<file path="src/rtl/vga_fb_arbiter.sv">
// Framebuffer arbiter: one single-port BRAM shared by display fetch,
// a full-frame clear engine and a valid/ready pixel writer.
module vga_fb_arbiter #(
  parameter int unsigned ADDR_W   = 15,
  parameter int unsigned DATA_W   = 12,
  parameter int unsigned FB_DEPTH = 19200
) (
  input  logic              clk,
  input  logic              reset,
  input  logic              disp_req,
  input  logic [ADDR_W-1:0] disp_addr,
  output logic [DATA_W-1:0] disp_data,
  output logic              disp_valid,
  input  logic              wr_valid,
  input  logic [ADDR_W-1:0] wr_addr,
  input  logic [DATA_W-1:0] wr_data,
  output logic              wr_ready,
  output logic              wr_err,
  input  logic              clr_start,
  input  logic [DATA_W-1:0] clr_color,
  output logic              clr_busy,
  output logic              clr_done,
  output logic              ram_en,
  output logic              ram_we,
  output logic [ADDR_W-1:0] ram_addr,
  output logic [DATA_W-1:0] ram_wdata,
  input  logic [DATA_W-1:0] ram_rdata
);

  localparam logic [ADDR_W-1:0] LAST_ADDR = ADDR_W'(FB_DEPTH - 1);
  localparam logic [ADDR_W-1:0] DEPTH_LIM = ADDR_W'(FB_DEPTH);

  typedef enum logic {
    S_IDLE  = 1'b0,
    S_CLEAR = 1'b1
  } state_e;

  state_e              state_q, state_d;
  logic [ADDR_W-1:0]   cnt_q, cnt_d;
  logic [DATA_W-1:0]   color_q, color_d;
  logic                ram_en_q, ram_en_d;
  logic                ram_we_q, ram_we_d;
  logic [ADDR_W-1:0]   ram_addr_q, ram_addr_d;
  logic [DATA_W-1:0]   ram_wdata_q, ram_wdata_d;
  logic                rd_p1_q, rd_p1_d;
  logic                rd_p2_q, rd_p2_d;
  logic [DATA_W-1:0]   disp_data_q, disp_data_d;
  logic                disp_valid_q, disp_valid_d;
  logic                wr_err_q, wr_err_d;
  logic                clr_done_q, clr_done_d;
  logic                clr_busy_q, clr_busy_d;
  logic                wr_accept;
  logic                wr_in_range;

  // Writer may only proceed in IDLE when neither display nor a new clear claims the cycle
  assign wr_ready    = reset && (state_q == S_IDLE) && !disp_req && !clr_start;
  assign wr_accept   = wr_valid && wr_ready;
  assign wr_in_range = (wr_addr < DEPTH_LIM);

  // Next-state: one RAM op per cycle, display > clear > writer; fetch return pipeline
  always_comb begin
    state_d     = state_q;
    cnt_d       = cnt_q;
    color_d     = color_q;
    ram_en_d    = 1'b0;
    ram_we_d    = 1'b0;
    ram_addr_d  = ram_addr_q;
    ram_wdata_d = ram_wdata_q;
    wr_err_d    = 1'b0;
    clr_done_d  = 1'b0;

    if ((state_q == S_IDLE) && clr_start) begin
      state_d = S_CLEAR;
      cnt_d   = '0;
      color_d = clr_color;
    end

    if (disp_req) begin
      ram_en_d   = 1'b1;
      ram_addr_d = disp_addr;
    end else if (state_q == S_CLEAR) begin
      ram_en_d    = 1'b1;
      ram_we_d    = 1'b1;
      ram_addr_d  = cnt_q;
      ram_wdata_d = color_q;
      if (cnt_q == LAST_ADDR) begin
        state_d    = S_IDLE;
        cnt_d      = '0;
        clr_done_d = 1'b1;
      end else begin
        cnt_d = cnt_q + ADDR_W'(1);
      end
    end else if (wr_accept) begin
      if (wr_in_range) begin
        ram_en_d    = 1'b1;
        ram_we_d    = 1'b1;
        ram_addr_d  = wr_addr;
        ram_wdata_d = wr_data;
      end else begin
        wr_err_d = 1'b1;
      end
    end

    clr_busy_d   = (state_d == S_CLEAR);
    rd_p1_d      = disp_req;
    rd_p2_d      = rd_p1_q;
    disp_valid_d = rd_p2_q;
    disp_data_d  = rd_p2_q ? ram_rdata : disp_data_q;
  end

  // State and output registers; reset aborts any clear or in-flight fetch
  always_ff @(posedge clk or negedge reset) begin
    if (!reset) begin
      state_q      <= S_IDLE;
      cnt_q        <= '0;
      color_q      <= '0;
      ram_en_q     <= 1'b0;
      ram_we_q     <= 1'b0;
      ram_addr_q   <= '0;
      ram_wdata_q  <= '0;
      rd_p1_q      <= 1'b0;
      rd_p2_q      <= 1'b0;
      disp_data_q  <= '0;
      disp_valid_q <= 1'b0;
      wr_err_q     <= 1'b0;
      clr_done_q   <= 1'b0;
      clr_busy_q   <= 1'b0;
    end else begin
      state_q      <= state_d;
      cnt_q        <= cnt_d;
      color_q      <= color_d;
      ram_en_q     <= ram_en_d;
      ram_we_q     <= ram_we_d;
      ram_addr_q   <= ram_addr_d;
      ram_wdata_q  <= ram_wdata_d;
      rd_p1_q      <= rd_p1_d;
      rd_p2_q      <= rd_p2_d;
      disp_data_q  <= disp_data_d;
      disp_valid_q <= disp_valid_d;
      wr_err_q     <= wr_err_d;
      clr_done_q   <= clr_done_d;
      clr_busy_q   <= clr_busy_d;
    end
  end

  assign ram_en     = ram_en_q;
  assign ram_we     = ram_we_q;
  assign ram_addr   = ram_addr_q;
  assign ram_wdata  = ram_wdata_q;
  assign disp_data  = disp_data_q;
  assign disp_valid = disp_valid_q;
  assign wr_err     = wr_err_q;
  assign clr_done   = clr_done_q;
  assign clr_busy   = clr_busy_q;

endmodule
</file>
<file path="config.mk">
export PLATFORM = ihp-sg13g2
export DESIGN_NAME = vga_fb_arbiter
export DESIGN_NICKNAME = d
export VERILOG_FILES = /design/src/rtl/vga_fb_arbiter.sv
export SDC_FILE = /design/constraint.sdc
export NUM_CORES = 1
export LEC_CHECK = 0
export ABC_CLOCK_PERIOD_IN_PS = 1400
export BUFFER_PORTS_ARGS = -buffer_cell sg13g2_buf_4
export CORE_MARGIN = 20
export CORE_UTILIZATION = 53
export CTS_BUF_LIST = sg13g2_buf_4
export DETAILED_ROUTE_END_ITERATION = 12
export PLACE_DENSITY = 0.89
export REMOVE_ABC_BUFFERS = 1
export SYNTH_ARGS = -nofsm -noshare
export SYNTH_HDL_FRONTEND = slang
export SYNTH_SLANG_ARGS = --single-unit
</file>
<file path="constraint.sdc">
create_clock -name clk -period 1.4 [get_ports clk]
set_input_delay 0.28 -clock clk [delete_from_list [all_inputs] [get_ports clk]]
set_output_delay 0.28 -clock clk [all_outputs]
set_load 0.02 [all_outputs]
</file>
==> results of run 1 <==
state kept, by name, indices dropped and copies added (netlist names), 12 cells and up:
register / flops
disp_data: 12
cnt_q: 15
ram_addr: 15
color_q: 12
ram_wdata: 12
metrics by stage:
stage | cell area [µm²] | cells | setup slack [ns] | total power [mW]
final | 8430 | 464 | 0.148 | 5.13
after global routing | 8430 | 464 | 0.0349 | 5.31
after CTS | 8420 | 464 | 0.0730 | 5.16
after detailed placement | 8140 | 441 | 0.0696 | 4.24
after global placement | 8140 | 441 | 0.0971 | 4.19
after floorplan | 6190 | 289 | -0.547 | 3.77
repair_timing:
| action | 4_1_cts | 5_1_grt |
|---|---|---|
| endpoints found under the setup margin | 0 | 1 |
| hold buffers | 0 | 0 |
| resized for setup | 0 | 1 |
placed cells by master (no fill, tap or decap):
cell type and count:
a21o_1 3, a21oi_1 23, a221oi_1 1, a22oi_1 3, and2_1 19, and3_1 1, buf_1 29, buf_2 7
buf_4 133, dfrbpq_1 74, inv_1 17, mux2_1 68, nand2_1 20, nand2b_1 3, nand3_1 4, nand3b_1 2
nand4_1 5, nor2_1 13, nor2b_1 2, nor3_1 4, nor4_1 1, nor4_2 1, o21ai_1 21, or2_1 2
or3_1 2, or4_1 2, xnor2_1 4
worst max-delay path, stage by stage, from the launching register on:
cell and delay, ns:
dfrbpq_1 0.23, or2_1 0.17, nor3_1 0.16, a221oi_1 0.11, buf_2 0.15, buf_2 0.15
mux2_1 0.15
cells by family after synthesis:
group	after synthesis	synth area share, %
xor+xnor	4	0.915
compound gates	51	7.64
simple gates	81	11.5
mux	68	19.5
flops	74	57.2
buf+inv	28	3.38
how the worst max path moves through the flow:
| stage | startpoint | to | slack [ns] | cells after the start |
|---|---|---|---|---|
| finish | clr_busy$_DFF_PN0_ | ram_wdata[0]$_DFFE_PN0P_ | 0.15 | 6 |
| global route | clr_busy$_DFF_PN0_ | ram_wdata[0]$_DFFE_PN0P_ | 0.03 | 6 |
| CTS | clr_busy$_DFF_PN0_ | clr_busy | 0.07 | 3 |
| detailed placement | wr_addr[8] | ram_wdata[0]$_DFFE_PN0P_ | 0.07 | 7 |
| global placement | wr_addr[8] | ram_wdata[4]$_DFFE_PN0P_ | 0.1 | 7 |
| floorplan | clr_busy$_DFF_PN0_ | ram_wdata[0]$_DFFE_PN0P_ | -0.55 | 4 |
final cells by class:
type / count / area, µm²
Sequential cell: 74 / 3630
Clock buffer: 17 / 247
Clock inverter: 6 / 32.7
Inverter: 11 / 59.9
Timing Repair Buffer: 152 / 1960
Multi-Input combinational cell: 204 / 2500
Fill cell: 437 / 3110
routing by layer:
metal | vias up | global-route usage, % | part of all wire [%]
Metal5 | - | 0 | 0
Metal4 | 0 | 0.504 | 4.9
Metal3 | 84 | 11.9 | 38
Metal2 | 1234 | 24.5 | 57
Metal1 | 1438 | - | -
where the power goes:
| group | total (mW) | internal [mW] | switching, mW |
|---|---|---|---|
| Clock | 0.922 | 0.454 | 0.468 |
| Sequential | 3.35 | 3.20 | 0.154 |
| Combinational | 0.859 | 0.485 | 0.373 |
==> impl_metrics.csv, run 1 <==
group,metric,value,unit
sta,slew_violations,0,
min_path,hp-class,"in2reg",
sta,rsz0062_at_grt,"false",
sta,period_needed,1.25,ns
floorplan,core,11500,µm²
sta,finalSetupTns,0,ns
clocking,ctsRootBufferMaster,"buf_4",
cells_and_area,drive_above_1_share,30.4,%
setup_path,critPathLaunchType,"flip-flop",
route,num_vias,2756,
setup_path,regToRegStartpoint,"clr_busy$_DFF_PN0_",
logic_synthesis,synthCells,306,
sta,hold_violations,0,
route,drt-metal2-wl,8070,µm
global_routing,overflow,0,
logic_synthesis,synth_seq_area_share,57.2,%
clocking,clock_latency,0.28,ns
global_routing,antenna_found_initial,0,
sta,max_freq,0.799,GHz
sta,period_share,89.4,%
placed_design,routabilityCongestion,0.482,
setup_path,rrSetupSlack,0.15,ns
setup_path,cp.required,1.56,ns
min_path,hold_depth,2,
floorplan,tap_cells,0,
min_path,hp-start,"wr_addr[14]",
logic_synthesis,syn_area,6340,µm²
route,viasPerCell,5.94,
sta,drv_fanout,1,
floorplan,rows,28,
clocking,cts_tree,"done",
run_status,outcome,"finished, violations left",
cells_and_area,final_util,73.1,%
logic_synthesis,ys_types,28,
global_routing,grt_max_degree,17,
power,p_leak,276,nW
setup_path,crit_fanout,8,
run_status,violations,"fanout limit",
sta,worst_pin_slew,0.236,ns
clocking,cts_setup_buffers,0,
route,dr_wl_metal3,5370,µm
setup_path,end_kind,"flip-flop",
min_path,whs_endpoint,"wr_err$_DFF_PN0_",
logic_synthesis,ys_ff_latch,74,
sta,finalSetupViolCount,0,
clocking,cts_buffer_depth,2,
route,routed-wl-metal4,690,µm
logic_synthesis,synth_most_common_cell,"dfrbpq_1",
setup_path,worstReg2RegEnd,"ram_wdata[0]$_DFFE_PN0P_",
global_routing,grt_use_total,8.81,%
logic_synthesis,synth.area.top_cells,"dfrbpq_1 (57%), mux2_1 (19%), a21oi_1 (3.3%)",
clocking,cts_buffers,17,
global_routing,grt_pass1_wl,21100,µm
logic_synthesis,synthTopCellsByCount,"dfrbpq_1 (74), mux2_1 (68), a21oi_1 (23)",
sta,max_slew_margin,90.6,%
route,wirelength,14100,µm
logic_synthesis,ys.flop_type,"dfrbpq_1",
clocking,clk_pin_slew,0.04,ns
setup_path,cp_data_arrival_time,1.41,ns
power,p_per_area,609,nW/µm²
clocking,cts_sinks,74,
cells_and_area,finalNetCount,531,
placed_design,hpwl,11800,µm
floorplan,ioPinCount,117,
cells_and_area,num_antenna_cells,0,
logic_synthesis,synth-warning-count,1,
logic_synthesis,syn_area_per_cell,20.7,µm²
route,wl_per_cell,30.4,µm
route,detail-route-antenna-nets,0,
sta,skew,0.00572,ns
route,drt_iter0_drc,180,
clocking,htreeDepth,4,
global_routing,first_global_vias,2837,
route,drc,0,
logic_synthesis,synth_top_area_share,57.2,%
sta,hold-worst-slack,0.168,ns
logic_synthesis,synth_top_area_cell,"dfrbpq_1",
setup_path,reg2regPathDepth,6,
route,firstDrtPassIters,4,
floorplan,dieArea,22300,µm²
floorplan,initial_utilization,55.0,%
power,peakVddDrop,10.9,mV
floorplan,die_h,149,µm
setup_path,worstSetupPathType,"reg2reg",
floorplan,die_w,149,µm
run,drv_cap,0,
placed_design,io_buffers,116,
cells_and_area,areaGrowthSynthToFinish,32.8,%
No activity file was read; power rests on OpenSTA's default activity.
==> run 2: changes to the inputs <==
ABC_AREA = 1   (was default)
CTS_CLUSTER_SIZE = 8   (was default)
==> run 2 against run 1 <==
Against the previous run:
- highest routed layer unchanged
- combinational power fell by 24%
- utilization about the same
- the flow still finishes with violations (fanout limit)
- critical endpoint is now clr_busy
- clock skew hardly changed
- sequential power fell by 4%
- largest power group unchanged
==> impl_metrics.csv, run 2 <==
group,metric,value,unit
run_status,outcome,"finished, violations left",
run_status,violations,"fanout limit",
route,dr.max_layer_used,"Metal4",
clocking,cts_setup_buffers,0,
global_routing,overflow,0,
sta,finalSetupViolCount,0,
setup_path,crit_fanout,8,
setup_path,crit_path_top_delay_cell,"buf_2",
clocking,cts_buffers,17,
global_routing,grt_use_total,8.77,%
route,firstDrtPassIters,4,
cells_and_area,finalNonFillerCells,520,
cells_and_area,final_util,73.0,%
floorplan,dieArea,22400,µm²
placed_design,hpwl,11900,µm
route,drc,0,
floorplan,die_w,150,µm
global_routing,grt_pass1_wl,21200,µm
run,drv_cap,0,
route,wl_per_cell,27.1,µm
logic_synthesis,synth_most_common_cell,"nand2_1",
logic_synthesis,ys_types,25,
cells_and_area,layout_commonest_cell,"buf_4",
sta,hold_violations,0,
logic_synthesis,synth_seq_area_share,57.0,%
route,drt_iter0_drc,158,
sta,skew,0.00612,ns
sta,max_slew_margin,91.2,%
sta,finalSetupTns,0,ns
setup_path,crit_family,"buffers and inverters",
cells_and_area,layout_common_cells,"buf_4 (133), nand2_1 (111), dfrbpq_1 (74)",
setup_path,critPathLaunchType,"flip-flop",
sta,drv_fanout,1,
setup_path,worstSetupPathType,"reg2out",
route,viasPerCell,5.77,
clocking,cts_sinks,74,
sta,hold-worst-slack,0.171,ns
logic_synthesis,synth-warning-count,1,
sta,period_needed,1.27,ns
power,total_power,4.82,mW
setup_path,cp_data_arrival_time,0.99,ns
floorplan,tap_cells,0,
sta,max_freq,0.789,GHz
sta,period_share,90.5,%
route,detail-route-antenna-nets,0,
setup_path,cp.required,1.12,ns
logic_synthesis,synthCells,361,
setup_path,end_kind,"primary output",
floorplan,ioPinCount,117,
clocking,clk_pin_slew,0.05,ns
cells_and_area,drive_above_1_share,30.2,%
placed_design,io_buffers,116,
clocking,ctsRootBufferMaster,"buf_4",
setup_path,worstPathCellList,"buf_1 -> buf_2 -> buf_4",
clocking,cts_tree,"done",
logic_synthesis,synth.area.top_cells,"dfrbpq_1 (57%), nand2_1 (13%), mux2_1 (10%)",
route,dr_wl_metal3,5060,µm
placed_design,dp.cells,497,
sta,rsz0062_at_grt,"false",
floorplan,rows,28,
logic_synthesis,ys.flop_type,"dfrbpq_1",
logic_synthesis,syn_area_per_cell,17.6,µm²
clocking,cts_buffer_depth,2,
clocking,hold_buffers,0,
clocking,cts.repair.resized,0,
route,num_vias,3001,
global_routing,grt_max_degree,17,
route,drt-metal2-wl,8430,µm
sta,slew_violations,0,
logic_synthesis,synthTopCellsByCount,"nand2_1 (111), dfrbpq_1 (74), nand3_1 (41)",
floorplan,die_h,150,µm
cells_and_area,areaGrowthSynthToFinish,32.5,%
global_routing,first_global_vias,3007,
placed_design,routabilityCongestion,0.483,
global_routing,antenna_found_initial,0,
logic_synthesis,synth_top_area_cell,"dfrbpq_1",
cells_and_area,finalNetCount,587,
clocking,htreeDepth,4,
sta,worst_pin_slew,0.222,ns
logic_synthesis,ys_ff_latch,74,
power,p_per_area,572,nW/µm²
floorplan,initial_utilization,55.1,%
floorplan,core,11500,µm²
cells_and_area,num_antenna_cells,0,
setup_path,critPathBufInv,3,
power,peakVddDrop,6.23,mV
logic_synthesis,syn_area,6360,µm²
route,wirelength,14100,µm
power,p_leak,265,nW
min_path,hp-class,"in2reg",
route,routed-wl-metal4,586,µm
setup_path,max_stage_delay,0.20,ns
clocking,clock_latency,0.28,ns
logic_synthesis,synth_top_area_share,57.0,%
==> run 2: cell count changes after synthesis, moves of 4 or more <==
cell | previous run | this run
o21ai_1 | 21 | 5
nand2_1 | 20 | 111
nand2_2 | 0 | 11
xnor2_1 | 4 | 0
and2_1 | 19 | 2
nor2_2 | 0 | 4
inv_1 | 11 | 16
nand3_1 | 4 | 41
nand4_1 | 5 | 1
mux2_1 | 68 | 36
a21oi_1 | 23 | 11
==> run 2: routing by layer <==
metal / track usage (%) / vias to the layer above
Metal1: - / 1557
Metal2: 26.2 / 1344
Metal3: 10.7 / 100
Metal4: 0.210 / 0
Metal5: 0 / -
==> run 2: cell families (layout without fill, tap and decap cells) <==
group / Yosys count / in the layout / share of synthesized area, %
buffers and inverters: 34 / 193 / 4.31
DFF: 74 / 74 / 57.0
AOI/OAI and AO/OA: 17 / 17 / 2.45
muxes: 36 / 36 / 10.3
and+or+nand+nor: 200 / 200 / 25.9
==> run 2: worst paths after layout <==
check | startpoint | endpoint | slack (ns) | cells past startpoint
setup / recovery | clr_busy$_DFF_PN0_ | clr_busy | 0.13 | 3
hold / removal | wr_addr[14] | wr_err$_DFF_PN0_ | 0.17 | 3
setup reg to reg | clr_busy$_DFF_PN0_ | ram_wdata[2]$_DFFE_PN0P_ | 0.21 | 8
hold reg to reg | rd_p1_q$_DFF_PN0_ | disp_valid_d$_DFF_PN0_ | 0.20 | 0
max in group asynchronous | reset | color_q[8]$_DFFE_PN0P_ | 0.43 | 4
min in group asynchronous | reset | ram_addr[5]$_DFFE_PN0P_ | 0.21 | 1
==> run 2: stage by stage <==
step,cell area (µm²),setup slack [ns]
floorplan,6190,-0.239
global placement,8140,0.146
detailed placement,8140,0.105
CTS,8420,0.0365
global route,8420,0.0467
finish,8420,0.133
==> run 2: layout make-up <==
cell class              count  area, µm²
inverters                  18        109
repair buffers            152       1950
fillers                   482       3110
flip-flops and latches     74       3630
clock inverters             6       32.7
multi-input cells         253       2460
clock buffers              17        247
==> run 2: worst min-delay path: cells and delay by family <==
family                 cells  cell delay [ns]
and+or+nand+nor            2             0.07
buffers and inverters      1             0.06
==> run 2: report_power, final <==
part | switching, mW | internal (mW) | total, mW
clock | 0.475 | 0.454 | 0.929
sequential | 0.115 | 3.12 | 3.23
combinational | 0.298 | 0.355 | 0.653
total | 0.888 | 3.93 | 4.82
==> run 3: changes to the inputs <==
CORE_MARGIN = default   (was 20)
==> run 3 against run 2 <==
Against the previous run:
- the flow still finishes with violations (fanout limit)
- maximum frequency down 1.3%
- global-route usage up 0.29 points
- worst hold slack better by 0.0052 ns
- combinational power about the same
- wire length down 3.0%
- register-to-register slack about the same
- first-iteration DRC count up 5.7%
- clock skew up 0.0029 ns
- die area down 6.6%
- final cell count down 0.19%
- critical path depth unchanged
- critical endpoint unchanged
- largest power group unchanged
==> impl_metrics.csv, run 3 (same netlist as run 2, synthesis figures left out) <==
group,metric,value,unit
sta,rsz0062_at_grt,"false",
placed_design,routabilityCongestion,0.527,
sta,skew,0.00898,ns
global_routing,first_global_vias,3073,
clocking,htreeDepth,4,
route,drt_iter0_drc,167,
placed_design,hpwl,11300,µm
setup_path,reg2regPathDepth,8,
route,drc,0,
route,wl_per_cell,26.3,µm
setup_path,regToRegStartpoint,"clr_busy$_DFF_PN0_",
sta,period_share,91.7,%
run,drv_cap,0,
setup_path,end_kind,"primary output",
cells_and_area,finalNonFillerCells,519,
sta,max_freq,0.779,GHz
route,drt-metal2-wl,7970,µm
floorplan,die_h,145,µm
setup_path,worstPathCellList,"buf_1 -> buf_2 -> buf_4",
clocking,cts_tree,"done",
sta,slew_violations,0,
placed_design,io_buffers,116,
setup_path,crit_family,"buffers and inverters",
power,combinationalPowerShare,13.6,%
power,p_leak,264,nW
floorplan,tap_cells,0,
power,power.sequential.fraction,67.2,%
setup_path,worstSetupPathType,"reg2out",
clocking,cts_buffers,17,
floorplan,rows,28,
floorplan,dieArea,20900,µm²
setup_path,critPathBufInv,3,
cells_and_area,num_antenna_cells,0,
floorplan,ioPinCount,117,
sta,max_slew_margin,90.6,%
route,num_vias,2994,
sta,drv_fanout,1,
route,wirelength,13700,µm
setup_path,max_stage_delay,0.21,ns
run_status,violations,"fanout limit",
sta,hold_violations,0,
min_path,hold_depth,3,
sta,worst_pin_slew,0.235,ns
route,detail-route-antenna-nets,0,
sta,hold-worst-slack,0.176,ns
min_path,hp-class,"in2reg",
setup_path,rrSetupSlack,0.21,ns
setup_path,critPathLaunchType,"flip-flop",
clocking,cts_buffer_depth,2,
power,p_per_area,570,nW/µm²
clocking,cts_sinks,74,
sta,period_needed,1.28,ns
global_routing,antenna_found_initial,0,
global_routing,grt_use_total,9.06,%
power,power_frac_clock,19.2,%
setup_path,cp.required,1.12,ns
run_status,outcome,"finished, violations left",
cells_and_area,finalNetCount,586,
power,switching_power,0.883,mW
cells_and_area,drive_above_1_share,30.3,%
clocking,clk_pin_slew,0.04,ns
route,routed-wl-metal4,486,µm
global_routing,grt_max_degree,17,
setup_path,worstReg2RegEnd,"ram_wdata[5]$_DFFE_PN0P_",
sta,finalSetupViolCount,0,
global_routing,grt_pass1_wl,21200,µm
setup_path,crit_path_top_delay_cell,"buf_1",
min_path,hp-start,"wr_addr[14]",
route,firstDrtPassIters,4,
floorplan,core,11500,µm²
cells_and_area,layout_common_cells,"buf_4 (133), nand2_1 (111), dfrbpq_1 (74)",
global_routing,overflow,0,
min_path,whs_endpoint,"wr_err$_DFF_PN0_",
clocking,clock_latency,0.28,ns
placed_design,dp.cells,496,
cells_and_area,layout_commonest_cell,"buf_4",
cells_and_area,areaGrowthSynthToFinish,32.9,%
power,power.internal,3.93,mW
floorplan,die_w,145,µm
route,dr_wl_metal3,5210,µm
clocking,cts_setup_buffers,0,
power,peakVddDrop,7.31,mV
floorplan,initial_utilization,55.1,%
setup_path,cp_data_arrival_time,1.00,ns
clocking,ctsRootBufferMaster,"buf_4",
route,viasPerCell,5.77,
power,swShare,18.3,%
setup_path,crit_fanout,8,
run 3: cell count changes in the layout (fill, tap and decap cells not counted), sizes merged:
cell,change
buf,-1
run 3: what timing repair did:
| item | CTS | global route |
|---|---|---|
| resized for setup | 0 | 1 |
| hold buffers | 0 | 0 |
| endpoints found under the setup margin | 0 | 1 |
run 3: power by group through the flow:
stage	clock, mW	combinational [mW]	sequential (mW)
after detailed placement	0	0.658	3.27
after CTS	0.946	0.660	3.24
after floorplan	0	0.230	3.30
final	0.925	0.655	3.23
after global placement	0	0.639	3.26
after global routing	1.02	0.715	3.26
run 3: worst max path at each step:
| stage | endpoint | cells past startpoint | start |
|---|---|---|---|
| CTS | clr_busy | 3 | clr_busy$_DFF_PN0_ |
| global route | clr_busy | 3 | clr_busy$_DFF_PN0_ |
| detailed placement | ram_wdata[5]$_DFFE_PN0P_ | 8 | reset |
| floorplan | ram_wdata[0]$_DFFE_PN0P_ | 7 | clr_busy$_DFF_PN0_ |
| finish | clr_busy | 3 | clr_busy$_DFF_PN0_ |
| global placement | clr_busy$_DFF_PN0_ | 4 | reset |
run 3: routing by layer:
layer   vias to the layer above  track usage [%]  share of wire (%)
Metal2                     1364             25.4                 58
Metal3                       80             12.2                 38
Metal4                        0            0.351                3.6
Metal1                     1550                -                  -
Metal5                        -                0                  0
run 3: layout make-up:
type	instances	area, µm²
fill	489	3090
clock buffer	17	247
sequential	74	3630
timing repair buffer	151	1970
inverter	18	109
multi-input combinational	253	2460
clock inverter	6	32.7
run 3: worst register-to-register path, stage delays in order (launching register included):
cell and delay, ns:
dfrbpq_1 0.18, inv_1 0.08, nand2_2 0.08, nor4_2 0.12
nand2_1 0.19, buf_2 0.15, buf_1 0.14, nand3_1 0.07
nand2_1 0.05
run 3: metrics by stage:
stage	setup TNS [ns]	instance area [µm²]	power [mW]	util (%)	worst slack, ns
3_5_place_dp	0	8160	3.92	70.8	0.117
3_3_place_gp	0	8160	3.90	70.8	0.167
5_1_grt	0	8440	4.99	73.2	0.0317
4_1_cts	0	8440	4.84	73.2	0.0271
6_report	0	8440	4.81	73.2	0.116
2_1_floorplan	-6.84	6190	3.53	-	-0.239
